**src/rtl/byte_pkg.sv**
```systemverilog
// Shared definitions for the byte serializer / deserializer pair.
// Frame-size defaults, byte width and the deserializer state encoding.
package byte_pkg;
  localparam int BYTE_W        = 8;
  localparam int DEF_MAX_BYTES = 32;
  localparam int DEF_CNT_W     = 6;

  typedef enum logic [1:0] {
    IDLE    = 2'd0,
    COLLECT = 2'd1,
    DONE    = 2'd2
  } state_t;
endpackage

```
**src/rtl/byte_deser_if.sv**
```systemverilog
// Byte-in / frame-out bundle of the deserializer.
// The slave modport is the deserializer side; master is the producer/consumer side.
interface byte_deser_if
  import byte_pkg::*;
#(
  parameter int MAX_BYTES = DEF_MAX_BYTES,
  parameter int CNT_W     = DEF_CNT_W
);
  logic                          begin_frame;
  logic [CNT_W-1:0]              din_bytecount;
  logic [BYTE_W-1:0]             din;
  logic                          din_valid;
  logic [BYTE_W*MAX_BYTES-1:0]   dout;
  logic                          dout_valid;
  logic                          dout_ack;
  logic [CNT_W-1:0]              dout_bytecount;
  logic                          busy;
  logic                          overrun;
  logic                          err;

  modport master (
    output begin_frame, din_bytecount, din, din_valid, dout_ack,
    input  dout, dout_valid, dout_bytecount, busy, overrun, err
  );

  modport slave (
    input  begin_frame, din_bytecount, din, din_valid, dout_ack,
    output dout, dout_valid, dout_bytecount, busy, overrun, err
  );
endinterface

```
**src/rtl/byte_deser_timer.sv**
```systemverilog
// Inter-byte timeout counter, built only with BYTE_DESER_TIMEOUT_EN.
// o_expired pulses on the TIMEOUT_CYCLES-th consecutive enabled cycle without i_clear.
`ifdef BYTE_DESER_TIMEOUT_EN
module byte_deser_timer #(
  parameter int TIMEOUT_CYCLES = 1000000
)(
  input  logic clk,
  input  logic reset_n,
  input  logic i_clear,
  input  logic i_enable,
  output logic o_expired
);
  localparam int TW = $clog2(TIMEOUT_CYCLES + 1);

  logic [TW-1:0] r_cnt;

  assign o_expired = i_enable && !i_clear && (r_cnt == TW'(TIMEOUT_CYCLES - 1));

  always_ff @(posedge clk or negedge reset_n) begin
    if (!reset_n) begin
      r_cnt <= '0;
    end else if (i_clear || o_expired) begin
      r_cnt <= '0;
    end else if (i_enable) begin
      r_cnt <= r_cnt + TW'(1);
    end
  end
endmodule
`endif

```
**src/rtl/byte_deser.sv**
```systemverilog
// Collects a framed run of bytes into one little-endian word, presented with valid/ack; dout_valid 1 cycle after the last byte.
// Optional inter-byte timeout under BYTE_DESER_TIMEOUT_EN; bytes arriving outside COLLECT are dropped and flagged in overrun.
module byte_deser
  import byte_pkg::*;
#(
  parameter int MAX_BYTES = DEF_MAX_BYTES,
  parameter int CNT_W     = DEF_CNT_W
`ifdef BYTE_DESER_TIMEOUT_EN
  ,parameter int TIMEOUT_CYCLES = 1000000
`endif
)(
  input  logic         clk,
  input  logic         reset_n,
  byte_deser_if.slave  bus
);
  localparam int DW = BYTE_W * MAX_BYTES;

  state_t           r_state, w_state_nxt;
  logic [CNT_W-1:0] r_count, w_count_nxt;
  logic [CNT_W-1:0] r_index, w_index_nxt;
  logic [CNT_W-1:0] r_dout_bytecount, w_bytecount_nxt;
  logic [DW-1:0]    r_dout, w_dout_nxt;
  logic             r_dout_valid, w_valid_nxt;
  logic             r_overrun, w_overrun_nxt;
  logic             r_err, w_err_nxt;
  logic             w_cnt_ok, w_last, w_start, w_expired;

  assign w_cnt_ok = (bus.din_bytecount != '0) && (bus.din_bytecount <= CNT_W'(MAX_BYTES));
  assign w_last   = (r_index == r_count - CNT_W'(1));
  assign w_start  = bus.begin_frame && w_cnt_ok &&
                    ((r_state == IDLE) || (r_state == COLLECT) ||
                     ((r_state == DONE) && bus.dout_ack));

`ifdef BYTE_DESER_TIMEOUT_EN
  logic w_tmr_clr;
  logic w_tmr_en;
  assign w_tmr_clr = (r_state != COLLECT) || bus.din_valid || bus.begin_frame;
  assign w_tmr_en  = (r_state == COLLECT);

  byte_deser_timer #(.TIMEOUT_CYCLES(TIMEOUT_CYCLES)) u_timer (
    .clk       (clk),
    .reset_n   (reset_n),
    .i_clear   (w_tmr_clr),
    .i_enable  (w_tmr_en),
    .o_expired (w_expired)
  );
`else
  assign w_expired = 1'b0;
`endif

  always_comb begin
    w_state_nxt     = r_state;
    w_count_nxt     = r_count;
    w_index_nxt     = r_index;
    w_bytecount_nxt = r_dout_bytecount;
    w_dout_nxt      = r_dout;
    w_valid_nxt     = r_dout_valid;
    w_overrun_nxt   = r_overrun;
    w_err_nxt       = 1'b0;

    case (r_state)
      IDLE: begin
        if (bus.begin_frame && !w_cnt_ok) w_err_nxt = 1'b1;
      end
      COLLECT: begin
        if (bus.begin_frame) begin
          // any begin_frame here aborts the partial frame; a bad count also drops to IDLE
          w_err_nxt = 1'b1;
          if (!w_cnt_ok) begin
            w_state_nxt = IDLE;
            w_dout_nxt  = '0;
          end
        end else if (bus.din_valid) begin
          for (int k = 0; k < MAX_BYTES; k++) begin
            if (r_index == CNT_W'(k)) w_dout_nxt[k*BYTE_W +: BYTE_W] = bus.din;
          end
          if (w_last) begin
            w_state_nxt     = DONE;
            w_valid_nxt     = 1'b1;
            w_bytecount_nxt = r_count;
          end else begin
            w_index_nxt = r_index + CNT_W'(1);
          end
        end else if (w_expired) begin
          w_err_nxt   = 1'b1;
          w_dout_nxt  = '0;
          w_state_nxt = IDLE;
        end
      end
      DONE: begin
        if (bus.dout_ack) begin
          w_valid_nxt = 1'b0;
          w_state_nxt = IDLE;
          if (bus.begin_frame && !w_cnt_ok) w_err_nxt = 1'b1;
        end else if (bus.begin_frame) begin
          w_err_nxt = 1'b1;
        end
      end
      default: w_state_nxt = IDLE;
    endcase

    if (w_start) begin
      w_state_nxt   = COLLECT;
      w_count_nxt   = bus.din_bytecount;
      w_index_nxt   = '0;
      w_dout_nxt    = '0;
      w_overrun_nxt = 1'b0;
    end

    // a byte is accepted only in COLLECT without a competing begin_frame
    if (bus.din_valid && !((r_state == COLLECT) && !bus.begin_frame)) w_overrun_nxt = 1'b1;
  end

  always_ff @(posedge clk or negedge reset_n) begin
    if (!reset_n) begin
      r_state          <= IDLE;
      r_count          <= '0;
      r_index          <= '0;
      r_dout_bytecount <= '0;
      r_dout           <= '0;
      r_dout_valid     <= 1'b0;
      r_overrun        <= 1'b0;
      r_err            <= 1'b0;
    end else begin
      r_state          <= w_state_nxt;
      r_count          <= w_count_nxt;
      r_index          <= w_index_nxt;
      r_dout_bytecount <= w_bytecount_nxt;
      r_dout           <= w_dout_nxt;
      r_dout_valid     <= w_valid_nxt;
      r_overrun        <= w_overrun_nxt;
      r_err            <= w_err_nxt;
    end
  end

  assign bus.dout           = r_dout;
  assign bus.dout_valid     = r_dout_valid;
  assign bus.dout_bytecount = r_dout_bytecount;
  assign bus.busy           = (r_state == COLLECT);
  assign bus.overrun        = r_overrun;
  assign bus.err            = r_err;
endmodule

```
**src/flat_wrapper.sv**
```systemverilog
// flat-port wrapper written by rule: the top's interface ports become plain ports
module byte_deser_flat import byte_pkg::*;
#(
  parameter int MAX_BYTES = DEF_MAX_BYTES,
  parameter int CNT_W     = DEF_CNT_W

)
  (clk, reset_n, bus_begin_frame, bus_din_bytecount, bus_din, bus_din_valid, bus_dout_ack, bus_dout, bus_dout_valid, bus_dout_bytecount, bus_busy, bus_overrun, bus_err);
  byte_deser_if #(.MAX_BYTES(MAX_BYTES), .CNT_W(CNT_W)) bus_i ();
  input  logic clk;
  input  logic reset_n;
  input wire logic [$bits(bus_i.begin_frame)-1:0] bus_begin_frame;
  input wire logic [$bits(bus_i.din_bytecount)-1:0] bus_din_bytecount;
  input wire logic [$bits(bus_i.din)-1:0] bus_din;
  input wire logic [$bits(bus_i.din_valid)-1:0] bus_din_valid;
  input wire logic [$bits(bus_i.dout_ack)-1:0] bus_dout_ack;
  output wire logic [$bits(bus_i.dout)-1:0] bus_dout;
  output wire logic [$bits(bus_i.dout_valid)-1:0] bus_dout_valid;
  output wire logic [$bits(bus_i.dout_bytecount)-1:0] bus_dout_bytecount;
  output wire logic [$bits(bus_i.busy)-1:0] bus_busy;
  output wire logic [$bits(bus_i.overrun)-1:0] bus_overrun;
  output wire logic [$bits(bus_i.err)-1:0] bus_err;
  assign bus_i.begin_frame = bus_begin_frame;
  assign bus_i.din_bytecount = bus_din_bytecount;
  assign bus_i.din = bus_din;
  assign bus_i.din_valid = bus_din_valid;
  assign bus_i.dout_ack = bus_dout_ack;
  assign bus_dout = bus_i.dout;
  assign bus_dout_valid = bus_i.dout_valid;
  assign bus_dout_bytecount = bus_i.dout_bytecount;
  assign bus_busy = bus_i.busy;
  assign bus_overrun = bus_i.overrun;
  assign bus_err = bus_i.err;
  byte_deser #(.MAX_BYTES(MAX_BYTES), .CNT_W(CNT_W)) u_core (.clk(clk), .reset_n(reset_n), .bus(bus_i));
endmodule
```
**config.mk**
```make
export PLATFORM = asap7
export DESIGN_NAME = byte_deser_flat
export DESIGN_NICKNAME = d
export VERILOG_FILES = /design/src/rtl/byte_pkg.sv /design/src/rtl/byte_deser_if.sv /design/src/rtl/byte_deser_timer.sv /design/src/rtl/byte_deser.sv /design/src/flat_wrapper.sv
export SDC_FILE = /design/constraint.sdc
export NUM_CORES = 1
export LEC_CHECK = 0
export ABC_CLOCK_PERIOD_IN_PS = 365
export BUFFER_PORTS_ARGS = -buffer_cell BUFx2_ASAP7_75t_R
export CAP_MARGIN = 0
export CORE_ASPECT_RATIO = 1.75
export CORE_UTILIZATION = 57
export CORNER = TC
export CTS_BUF_LIST = BUFx16f_ASAP7_75t_R
export DETAILED_ROUTE_END_ITERATION = 6
export GPL_TIMING_DRIVEN = 0
export MAX_ROUTING_LAYER = M5
export PLACE_DENSITY = 0.88
export SYNTH_ARGS = -nofsm -noshare
export SYNTH_HDL_FRONTEND = slang
export SYNTH_SLANG_ARGS = --single-unit
```
**constraint.sdc**
```tcl
# times in ps, capacitances in fF
create_clock -name clk -period 365 [get_ports clk]
set_input_delay 73 -clock clk [delete_from_list [all_inputs] [get_ports clk]]
set_output_delay 73 -clock clk [all_outputs]
set_load 1 [all_outputs]
```
; ---- After elaboration in Yosys (flattened, before gate mapping)
; Index checks and enable logic that the tools add are counted.
[totals]
reg_bits = 279
inputBits = 19
[classes]
add_sub_neg = 2
n_lt_le_gt_ge = 1
n_eq_ne = 46
n_mux = 60
n_bitwise = 1
n_reduce_logical = 88
[ops]
columns = op, n
row1 = $mux W256, 5
row2 = $mux W8, 32
row3 = $reduce_and A4 Y1, 34
row4 = $reduce_bool A3 Y1, 33
row5 = $eq A6 B5 Y1 const B, 16
row6 = $eq A6 B4 Y1 const B, 8
row7 = $mux W6, 5
row8 = $eq A6 B3 Y1 const B, 4
row9 = $eq A6 B2 Y1 const B, 2
row10 = $mux W2, 6
row11 = $reduce_and A5 Y1, 2
row12 = $mux W1, 9
row13 = $ne A2 B2 Y1 const B, 4
row14 = $reduce_bool A2 Y1, 4
row15 = $logic_and A1 B1 Y1, 7
row16 = $add A6 B1 Y6 const B, 1
row17 = $eq A6 B1 Y1 const B, 1
row18 = $eq A6 B6 Y1, 1
row19 = $le A6 B6 Y1 const B, 1
row20 = $logic_not A6 Y1, 1
row21 = $ne A2 B1 Y1 const B, 3
row22 = $pmux W2 S3, 1
row23 = $reduce_bool A6 Y1, 1
row24 = $sub A6 B1 Y6 const B, 1
row25 = 13 further kinds, 16

; ---- Longest topological paths before layout
; Gate-level depths: netlist of run 1.
[depth]
depth_word = 7
depth_mapped = 10
ltp_nobuf = 6

; ---- Worst setup path before layout of run 1
; No wires, ideal clock.
[synth_path]
path_kind = input to register
start = in bus_din_bytecount[4]
end = reg u_core.r_dout[221] (netlist: u_core.bus.dout[221])
setup_time_ps = 18.8
t_arrival_ps = 322.1
required_time_ps = 346.2
slack_ps = 24.2
path_stages = 9
path_buffers = 3
cell_sequence = OR5x1 XOR2x2 AO32x2 BUFx6f AO21x1 BUFx6f BUFx12f NOR2x1 AO21x2
[synth_via]
elab_chain_cells = 6
[synth_rtl]
columns = element, line_no
row1 = from (decl), flat_wrapper.sv:13  ; input wire logic [$bits(bus_i.din_bytecount)-1:0] bus_din_bytecount;
row2 = $le A6 B6 Y1 or $reduce_bool A6 Y1 (tied branches), byte_deser.sv:28  ; assign w_cnt_ok = (bus.din_bytecount != '0) && (bus.din_bytecount <= CNT_W'(MAX_BYTES));
row3 = $logic_and A1 B1 Y1 (*), byte_deser.sv:28
row4 = $logic_and A1 B1 Y1 (2 in a row), byte_deser.sv:30  ; assign w_start = bus.begin_frame && w_cnt_ok &&
row5 = $ne A3 B3 Y1 (no source line) (tied with other cells), n/a
row6 = $reduce_and A4 Y1 (no source line), n/a
row7 = to (signal assigned), byte_deser.sv:129  ; r_dout <= w_dout_nxt;
row8 = to (decl), byte_deser.sv:22  ; logic [DW-1:0] r_dout, w_dout_nxt;
; Mark *: on every way between the ends. The rest lies on a longest branch, timed or not.
; A chain may end at the register's enable or synchronous reset.

; ---- Worst setup path after layout of run 1
[layout_path]
start = reg u_core.r_state[1]
end = reg u_core.r_dout[157] (netlist: u_core.bus.dout[157])
[layout_via]
elab_chain_cells = 6
[layout_rtl]
columns = element, line_no
row1 = from (decl), byte_deser.sv:18  ; state_t r_state, w_state_nxt;
row2 = from (signal assigned), byte_deser.sv:125  ; r_state <= w_state_nxt;
row3 = $eq A2 B1 Y1 (tied with other cells), "byte_deser.sv:31, byte_deser.sv:61"
row4 = $logic_or A1 B1 Y1 or $logic_and A1 B1 Y1 (tied branches), "byte_deser.sv:31, byte_deser.sv:32"
row5 = $logic_or A1 B1 Y1, byte_deser.sv:31  ; ((r_state == IDLE) || (r_state == COLLECT) ||
row6 = $logic_and A1 B1 Y1, byte_deser.sv:30
row7 = $ne A3 B3 Y1 (no source line) (tied with other cells), n/a
row8 = $reduce_and A4 Y1 (no source line), n/a
; Parallel ways exist; a longest one is shown, timed or not.

==> key figures, run 1 <==
Floorplanning
  – Core box area: between 300 and 400 µm²
  – DIE WIDTH: ~16 µm
  – Initial Utilization: about 58%
  – FP Rows: 89
  – Die ar.: approximately 420 µm²
  – Chip Height: approximately 26 µm
  – Io pins: roughly 290

Power and ir drop
  – Cell-internal power: 1.47 mW
  – Clock share of power: 26.9%
  – Peak supply drop: between 3000 and 4000 µV
  – Sw frac: between 30% and 40%
  – Sequential share of power: 42.4%
  – Logic pwr share: a little under a third
  – Switching power: 736 µW
  – Leak: approximately 160 nW
  – Pwr Density: ~9300 nW/µm²

Detailed routing
  – Vias: 13300
  – Final Routed Wirelength: approximately 4400 µm
  – Post-DR wirelength/cell: between 2 and 2.5 µm
  – Via-per-instance ratio: around 6.4
  – Initial DRC count: between 400 and 500
  – Final ANT Viol Nets: 0
  – DRC Markers: 0
  – Detailed Routing Iterations Pass 1: 4

Logic synthesis
  – Post-Synthesis Cells: about 1300
  – Yosys reg bits: approximately 280
  – Count of cell types in the netlist: 31
  – Post-synth top area cell: DFFASRHQNx1
  – YS warnings: 1
  – Syn Std Cell Area: roughly 190 µm²
  – Synth top area share: 54.8%
  – Syn avg cell area: 0.147 µm²
  – Synth top area cells: DFFASRHQNx1 55%, NOR2x1 12%, AO21x1 11%, INVx1 6.3%, BUFx12f 4.1%
  – Seq/Total Area, Yosys: between 50% and 60%

Setup path
  – CP cell instances: BUFx2, AO21x1, AND2x2, AO32x2, BUFx6f, AO21x1, BUFx6f, BUFx12f, NOR2x1, AO21x2
  – R2R Path Start: u_core.r_state[1]$_DFFE_PN0P_
  – CP max-delay cell: DFFASRHQNx1
  – WP data required: 415 ps
  – Critical path peak fanout: 10
  – Max stage delay on crit path: ~58 ps
  – Worst Path Arrival: between 400 and 500 ps
  – Critical R2R Capture: u_core.bus.dout[157]$_DFFE_PN0P_
  – Endpoint class of the critical path: flop
  – Kind of critical path: flop to flop
  – Worst reg-to-reg setup slack: about 11 ps
  – FF-to-FF path depth: 10
  – CP startpoint: u_core.r_state[1]$_DFFE_PN0P_
  – Startpoint types: flop
  – Critical Path End: u_core.bus.dout[157]$_DFFE_PN0P_

Outcome
  – Status: completed

Cells and area
  – Share of layout cells above drive strength 1: 26.2%
  – # nets final: 1909
  – Final Non-Filler Cells: slightly above 2000
  – ANT cells: 0
  – Final Util: about 71%
  – Layout area overhead: 23.0%

Global routing
  – Grt ovf: 0
  – Vias in the first global route: 12300
  – Total GRT Usage: around 16%
  – GR Util M2: 28.1%
  – Largest net degree at the start of global routing: 104
  – Global-route wire length before repair: approximately 6700 µm
  – Top Usage Layer GRT: M2
  – GR Util M3: between 20% and 30%
  – M4 Use GR: under 10%

Clocking
  – Root Driver: BUFx16f
  – Setup bufs post-CTS: 0
  – Hold buffer count at CTS: 0
  – Worst-Skew Late Latency: approximately 70 ps
  – # clock sinks: about 280
  – TritonCTS buffer count: 14
  – TritonCTS clock tree: done
  – # H-tree levels: 1
  – Clock Tree Buf Depth: 3
  – Cts repair resizes: 0
  – Clock transition at path regs: about 23 ps

Timing
  – Min Tclk post-route: around 350 ps
  – Period utilisation layout: a little over nine tenths
  – Fmax: ~2800 MHz
  – Setup ws final: approximately 11 ps
  – Setup_tns: 0 ps
  – Final Hold Vio Count: 0
  – Setup violators final: 0
  – Setup repair after global routing missed its margin: false
  – Slew Viols, Final: 0
  – Worst slew margin: between 30% and 40%
  – Least-Margin Pin Slew: ~220 ps
  – Final Skew: 7.60 ps

Placement
  – Placed Cells: 2052
  – DP HPWL: between 3000 and 4000 µm
  – Place WS: -21.4 ps
  – IO buf count: around 280
  – GPL Wtd Cong: between 0.6 and 0.7

Hold path
  – Hold Path Class: input port to async pin

Run
  – Max Cap Violations: 0
[worst min path at each step]
stage	startpoint	end	slack, ps	cells past startpoint
2_1_floorplan	reset_n	u_core.bus.dout[0]$_DFFE_PN0P_	52	0
3_3_place_gp	u_core.bus.dout_bytecount[1]$_DFFE_PN0P_	u_core.bus.dout_bytecount[1]$_DFFE_PN0P_	58	1
3_5_place_dp	u_core.bus.dout_bytecount[1]$_DFFE_PN0P_	u_core.bus.dout_bytecount[1]$_DFFE_PN0P_	59	1
4_1_cts	reset_n	u_core.bus.dout[158]$_DFFE_PN0P_	15	1
5_1_grt	reset_n	u_core.bus.dout[157]$_DFFE_PN0P_	9	1
6_report	reset_n	u_core.bus.dout[158]$_DFFE_PN0P_	9	1
[synthesized netlist by cell type, drive strengths merged]
master and n:
AO21 299, DFFASRHQN 279, INV 276, NOR2 262
BUF 96, AND3 22, AND2 19, NAND2 9
AOI21 7, OAI21 6, OR3 5, XNOR2 4
OR2 3, OR4 3, XOR2 3, AND4 2
AND5 2, AO32 2, NAND3 2, OA21 2
OR5 2, AO221 1, NOR3 1, OA211 1
OAI22 1, TIEHI 1
[kinds of logic after synthesis]
| kind of cell | share of synthesized area, % |
|---|---|
| buffers and inverters | 14.1 |
| AOI/OAI and AO/OA | 15.2 |
| xor gates and xnor gates | 0.582 |
| DFF | 54.8 |
| and+or+nand+nor | 15.3 |
| other | 0.0227 |
[power groups by stage]
stage	logic, mW	registers, mW	clock network [mW]
CTS	0.680	0.935	0.595
detailed placement	0.677	0.950	0
floorplan	0.463	0.934	0
global route	0.710	0.942	0.618
global placement	0.665	0.951	0
finish	0.678	0.935	0.593
[critical path, delay by kind of cell, from the launching register on]
kind            cells  cell delay, ps
compound gates      4             122
simple gates        2              37
flops               1              58
buf+inv             4             108
[placed cells by master (no fill, tap or decap), types with 4 or more instances in the layout]
cell / netlist / final
BUFx2: 29 / 312
DFFASRHQNx1: 279 / 279
TIEHIx1: 1 / 279
INVx1: 276 / 276
NOR2x1: 262 / 262
AO21x1: 239 / 239
AO21x2: 60 / 60
BUFx6f: 33 / 33
BUFx12f: 30 / 30
AND3x1: 22 / 22
AND2x2: 19 / 19
BUFx16f: 0 / 15
NAND2x1: 9 / 9
AOI21x1: 7 / 7
OAI21x1: 6 / 6
OR3x1: 5 / 5
XNOR2x2: 4 / 4
BUFx3: 4 / 4
INVx2: 0 / 4
[final cells by class]
cell class	instances	area, µm²
plain buffers	96	15.1
inverters	276	12.1
tie cells	279	12.2
repair buffers	286	21.7
clock buffers	15	4.81
flip-flops and latches	279	106
multi-input cells	658	60.0
fillers	1637	96.2
well taps	178	5.19
clock inverters	7	0.467
[routing by layer]
layer	wire length [µm]	share of wire, %
M7	0	0
M6	0	0
M4	526	12
M3	2320	53
M5	123	2.8
M2	1440	33
[metrics by stage]
| stage | power, mW | hold slack [ps] | instance area, µm² |
|---|---|---|---|
| finish | 2.21 | 9.37 | 237 |
| CTS | 2.21 | 15.4 | 237 |
| global placement | 1.62 | 58.1 | 231 |
| floorplan | 1.40 | 51.8 | 205 |
| detailed placement | 1.63 | 59.4 | 232 |
| global route | 2.27 | 9.46 | 237 |
[registers in the layout, indices dropped and copies added (netlist names)]
name / cells
u_core.r_index: 6
u_core.bus.overrun: 1
u_core.bus.dout_valid: 1
u_core.r_count: 6
u_core.bus.dout: 256
u_core.r_state: 2
u_core.bus.err: 1
u_core.bus.dout_bytecount: 6
No activity file was read; power rests on OpenSTA's default activity.
==> run 2: changes to the inputs <==
- CTS_BUF_LIST: BUFx16f_ASAP7_75t_R -> default
==> key figures, run 2 (synthesis results as in run 1) <==
Timing
  – Period utilisation layout: 96.8% (-0.18 points)
  – Setup violators final: 0 (unchanged)
  – Least-Margin Pin Slew: 237 ps (+15.7 ps)
  – Slew Viols, Final: 0 (unchanged)
  – Worst slew margin: 25.8% (-4.9 points)
  – Min Tclk post-route: 353 ps (-0.669 ps)
  – Setup repair after global routing missed its margin: false
  – Fmax: 2830 MHz (+0.19%)
  – Final Hold Vio Count: 0 (unchanged)
  – Final Skew: 8.81 ps (+1.21 ps)
  – Setup ws final: 11.8 ps (+0.669 ps)

Outcome
  – Status: completed

Detailed routing
  – Vias: 13400 (+0.54%)
  – Via-per-instance ratio: 6.45 (+0.49%)
  – Final Routed Wirelength: 4430 µm (+0.57%)
  – Post-DR wirelength/cell: 2.14 µm (+0.52%)
  – Detailed Routing Iterations Pass 1: 4 (unchanged)
  – Initial DRC count: 378 (-7.1%)
  – Final ANT Viol Nets: 0 (unchanged)
  – DRC Markers: 0 (unchanged)

Placement
  – GPL Wtd Cong: 0.639 (unchanged)
  – Place WS: -21.4 ps (unchanged)
  – DP HPWL: 3280 µm (unchanged)
  – IO buf count: 284 (unchanged)
  – Placed Cells: 2052 (unchanged)

Clocking
  – # H-tree levels: 1 (unchanged)
  – Clock transition at path regs: 19 ps (-4 ps)
  – Root Driver: BUFx8
  – Clock Tree Buf Depth: 3 (unchanged)
  – # clock sinks: 279 (unchanged)
  – TritonCTS clock tree: done
  – Worst-Skew Late Latency: 84 ps (+14 ps)
  – TritonCTS buffer count: 14 (unchanged)
  – Setup bufs post-CTS: 0 (unchanged)

Floorplanning
  – DIE WIDTH: 15.9 µm (unchanged)
  – Core box area: 333 µm² (unchanged)
  – Initial Utilization: 57.9% (unchanged)
  – Io pins: 285 (unchanged)
  – Die ar.: 419 µm² (unchanged)
  – FP Rows: 89 (unchanged)
  – Chip Height: 26.3 µm (unchanged)

Cells and area
  – Multi-input logic area: 60.0 µm² (unchanged)
  – Most frequent cells in the layout: 313 x BUFx2, 279 x DFFASRHQNx1, 279 x TIEHIx1
  – Final Util: 71.2% (about the same)
  – FF/Latch Area: 106 µm² (unchanged)
  – Share of layout cells above drive strength 1: 26.3% (+0.039 points)
  – Leading cell type in the layout, fill and taps excluded: BUFx2
  – Max reg flops: 256 (unchanged)
  – ANT cells: 0 (unchanged)
  – # nets final: 1910 (+0.052%)
  – Final Non-Filler Cells: 2075 (+0.048%)
  – Fillers: 1631 (-0.37%)
  – Layout area overhead: 23.0% (about the same)

Setup path
  – CP cell instances: BUFx2, AO21x1, AND2x2, AO32x2, BUFx6f, AO21x1, BUFx6f, BUFx12f, NOR2x1, AO21x2
  – Worst Path Arrival: 415 ps (+11 ps)
  – Critical path peak fanout: 10 (unchanged)
  – Startpoint types: flop
  – WP data required: 426 ps (+12 ps)
  – Endpoint class of the critical path: flop
  – CP startpoint: u_core.r_state[1]$_DFFE_PN0P_
  – CP max-delay cell: DFFASRHQNx1
  – Buffers and inverters on the worst path: 4 (unchanged)
  – R2R Path Start: u_core.r_state[1]$_DFFE_PN0P_
  – Kind of critical path: flop to flop
  – Max stage delay on crit path: 57 ps (about the same)
  – Kind of cell adding the most delay to the critical path: compound AO/OA/AOI/OAI gates
  – Worst reg-to-reg setup slack: 12 ps (about the same)

Global routing
  – Vias in the first global route: 12300 (-0.22%)
  – Grt ovf: 0 (unchanged)
  – Global-route wire length before repair: 6710 µm (+0.27%)
  – Total GRT Usage: 16.4% (+0.070 points)
  – Largest net degree at the start of global routing: 104 (unchanged)

Power and ir drop
  – Leak: 164 nW (about the same)
  – Pwr Density: 9300 nW/µm² (about the same)
  – Peak supply drop: 3870 µV (-0.69%)

Hold path
  – Hold Path Class: input port to flop
  – HP Start: bus_din_bytecount[3]

Run
  – Max Cap Violations: 0 (unchanged)
-- run 2: cell types whose count changed in the layout (fill, tap and decap cells not counted) --
cell / previous run / this run
BUFx10: 0 / 2
BUFx16f: 15 / 12
INVx2: 4 / 0
BUFx2: 312 / 313
BUFx8: 1 / 6
-- run 2: report_power, final --
group | internal (mW) | leakage, nW | switching (mW)
logic | 0.347 | 111 | 0.332
clock network | 0.299 | 8.20 | 0.295
registers | 0.832 | 44.6 | 0.104
-- run 2: area by class of cell --
| cell class | instances | area share [%] |
|---|---|---|
| flip-flops and latches | 279 | 44.5 |
| multi-input cells | 658 | 25.3 |
| repair buffers | 287 | 9.16 |
| plain buffers | 96 | 6.38 |
| tie cells | 279 | 5.14 |
| inverters | 276 | 5.08 |
| well taps | 178 | 2.19 |
| clock buffers | 19 | 2.16 |
| clock inverters | 3 | 0.0982 |
-- run 2: path summary, 6_finish.rpt --
check,end,depth (start not counted)
worst min register to register,u_core.bus.dout_bytecount[1]$_DFFE_PN0P_,1
worst min-delay path,u_core.r_count[3]$_DFFE_PN0P_,2
min in group asynchronous,u_core.bus.dout[141]$_DFFE_PN0P_,2
worst max-delay path,u_core.bus.dout[126]$_DFFE_PN0P_,10
max in group asynchronous,u_core.bus.dout[190]$_DFFE_PN0P_,3
worst max register to register,u_core.bus.dout[126]$_DFFE_PN0P_,10
-- run 2: worst reg2reg max path: stages (launching register included) --
cell and delay, ps:
DFFASRHQNx1 57, BUFx2 33, AO21x1 27, AND2x2 27, AO32x2 52, BUFx6f 29
AO21x1 30, BUFx6f 27, BUFx12f 22, NOR2x1 12, AO21x2 17
-- run 2: routing by layer --
metal	vias to the layer above	routed length [µm]	global-route usage [%]
M2	7303	1440	28.1
M7	-	0	-
M3	1113	2330	27.6
M1	4823	-	-
M6	0	0	-
M4	148	534	3.01
M5	0	131	2.69
-- run 2: stage by stage --
stage                     hold slack, ps  TNS (ps)  cell area (µm²)  power, mW
after floorplan                     51.8         0              205       1.40
after global placement              58.1    -53072              231       1.62
after detailed placement            59.4     -1755              232       1.63
after CTS                           2.92         0              237       2.21
after global routing                6.60         0              237       2.27
final                               9.95         0              237       2.21
-- run 2: timing repair --
item / 4_1_cts / 5_1_grt
hold buffers: 0 / 1
resized for setup: 0 / 0
hold endpoints to repair: 0 / 4
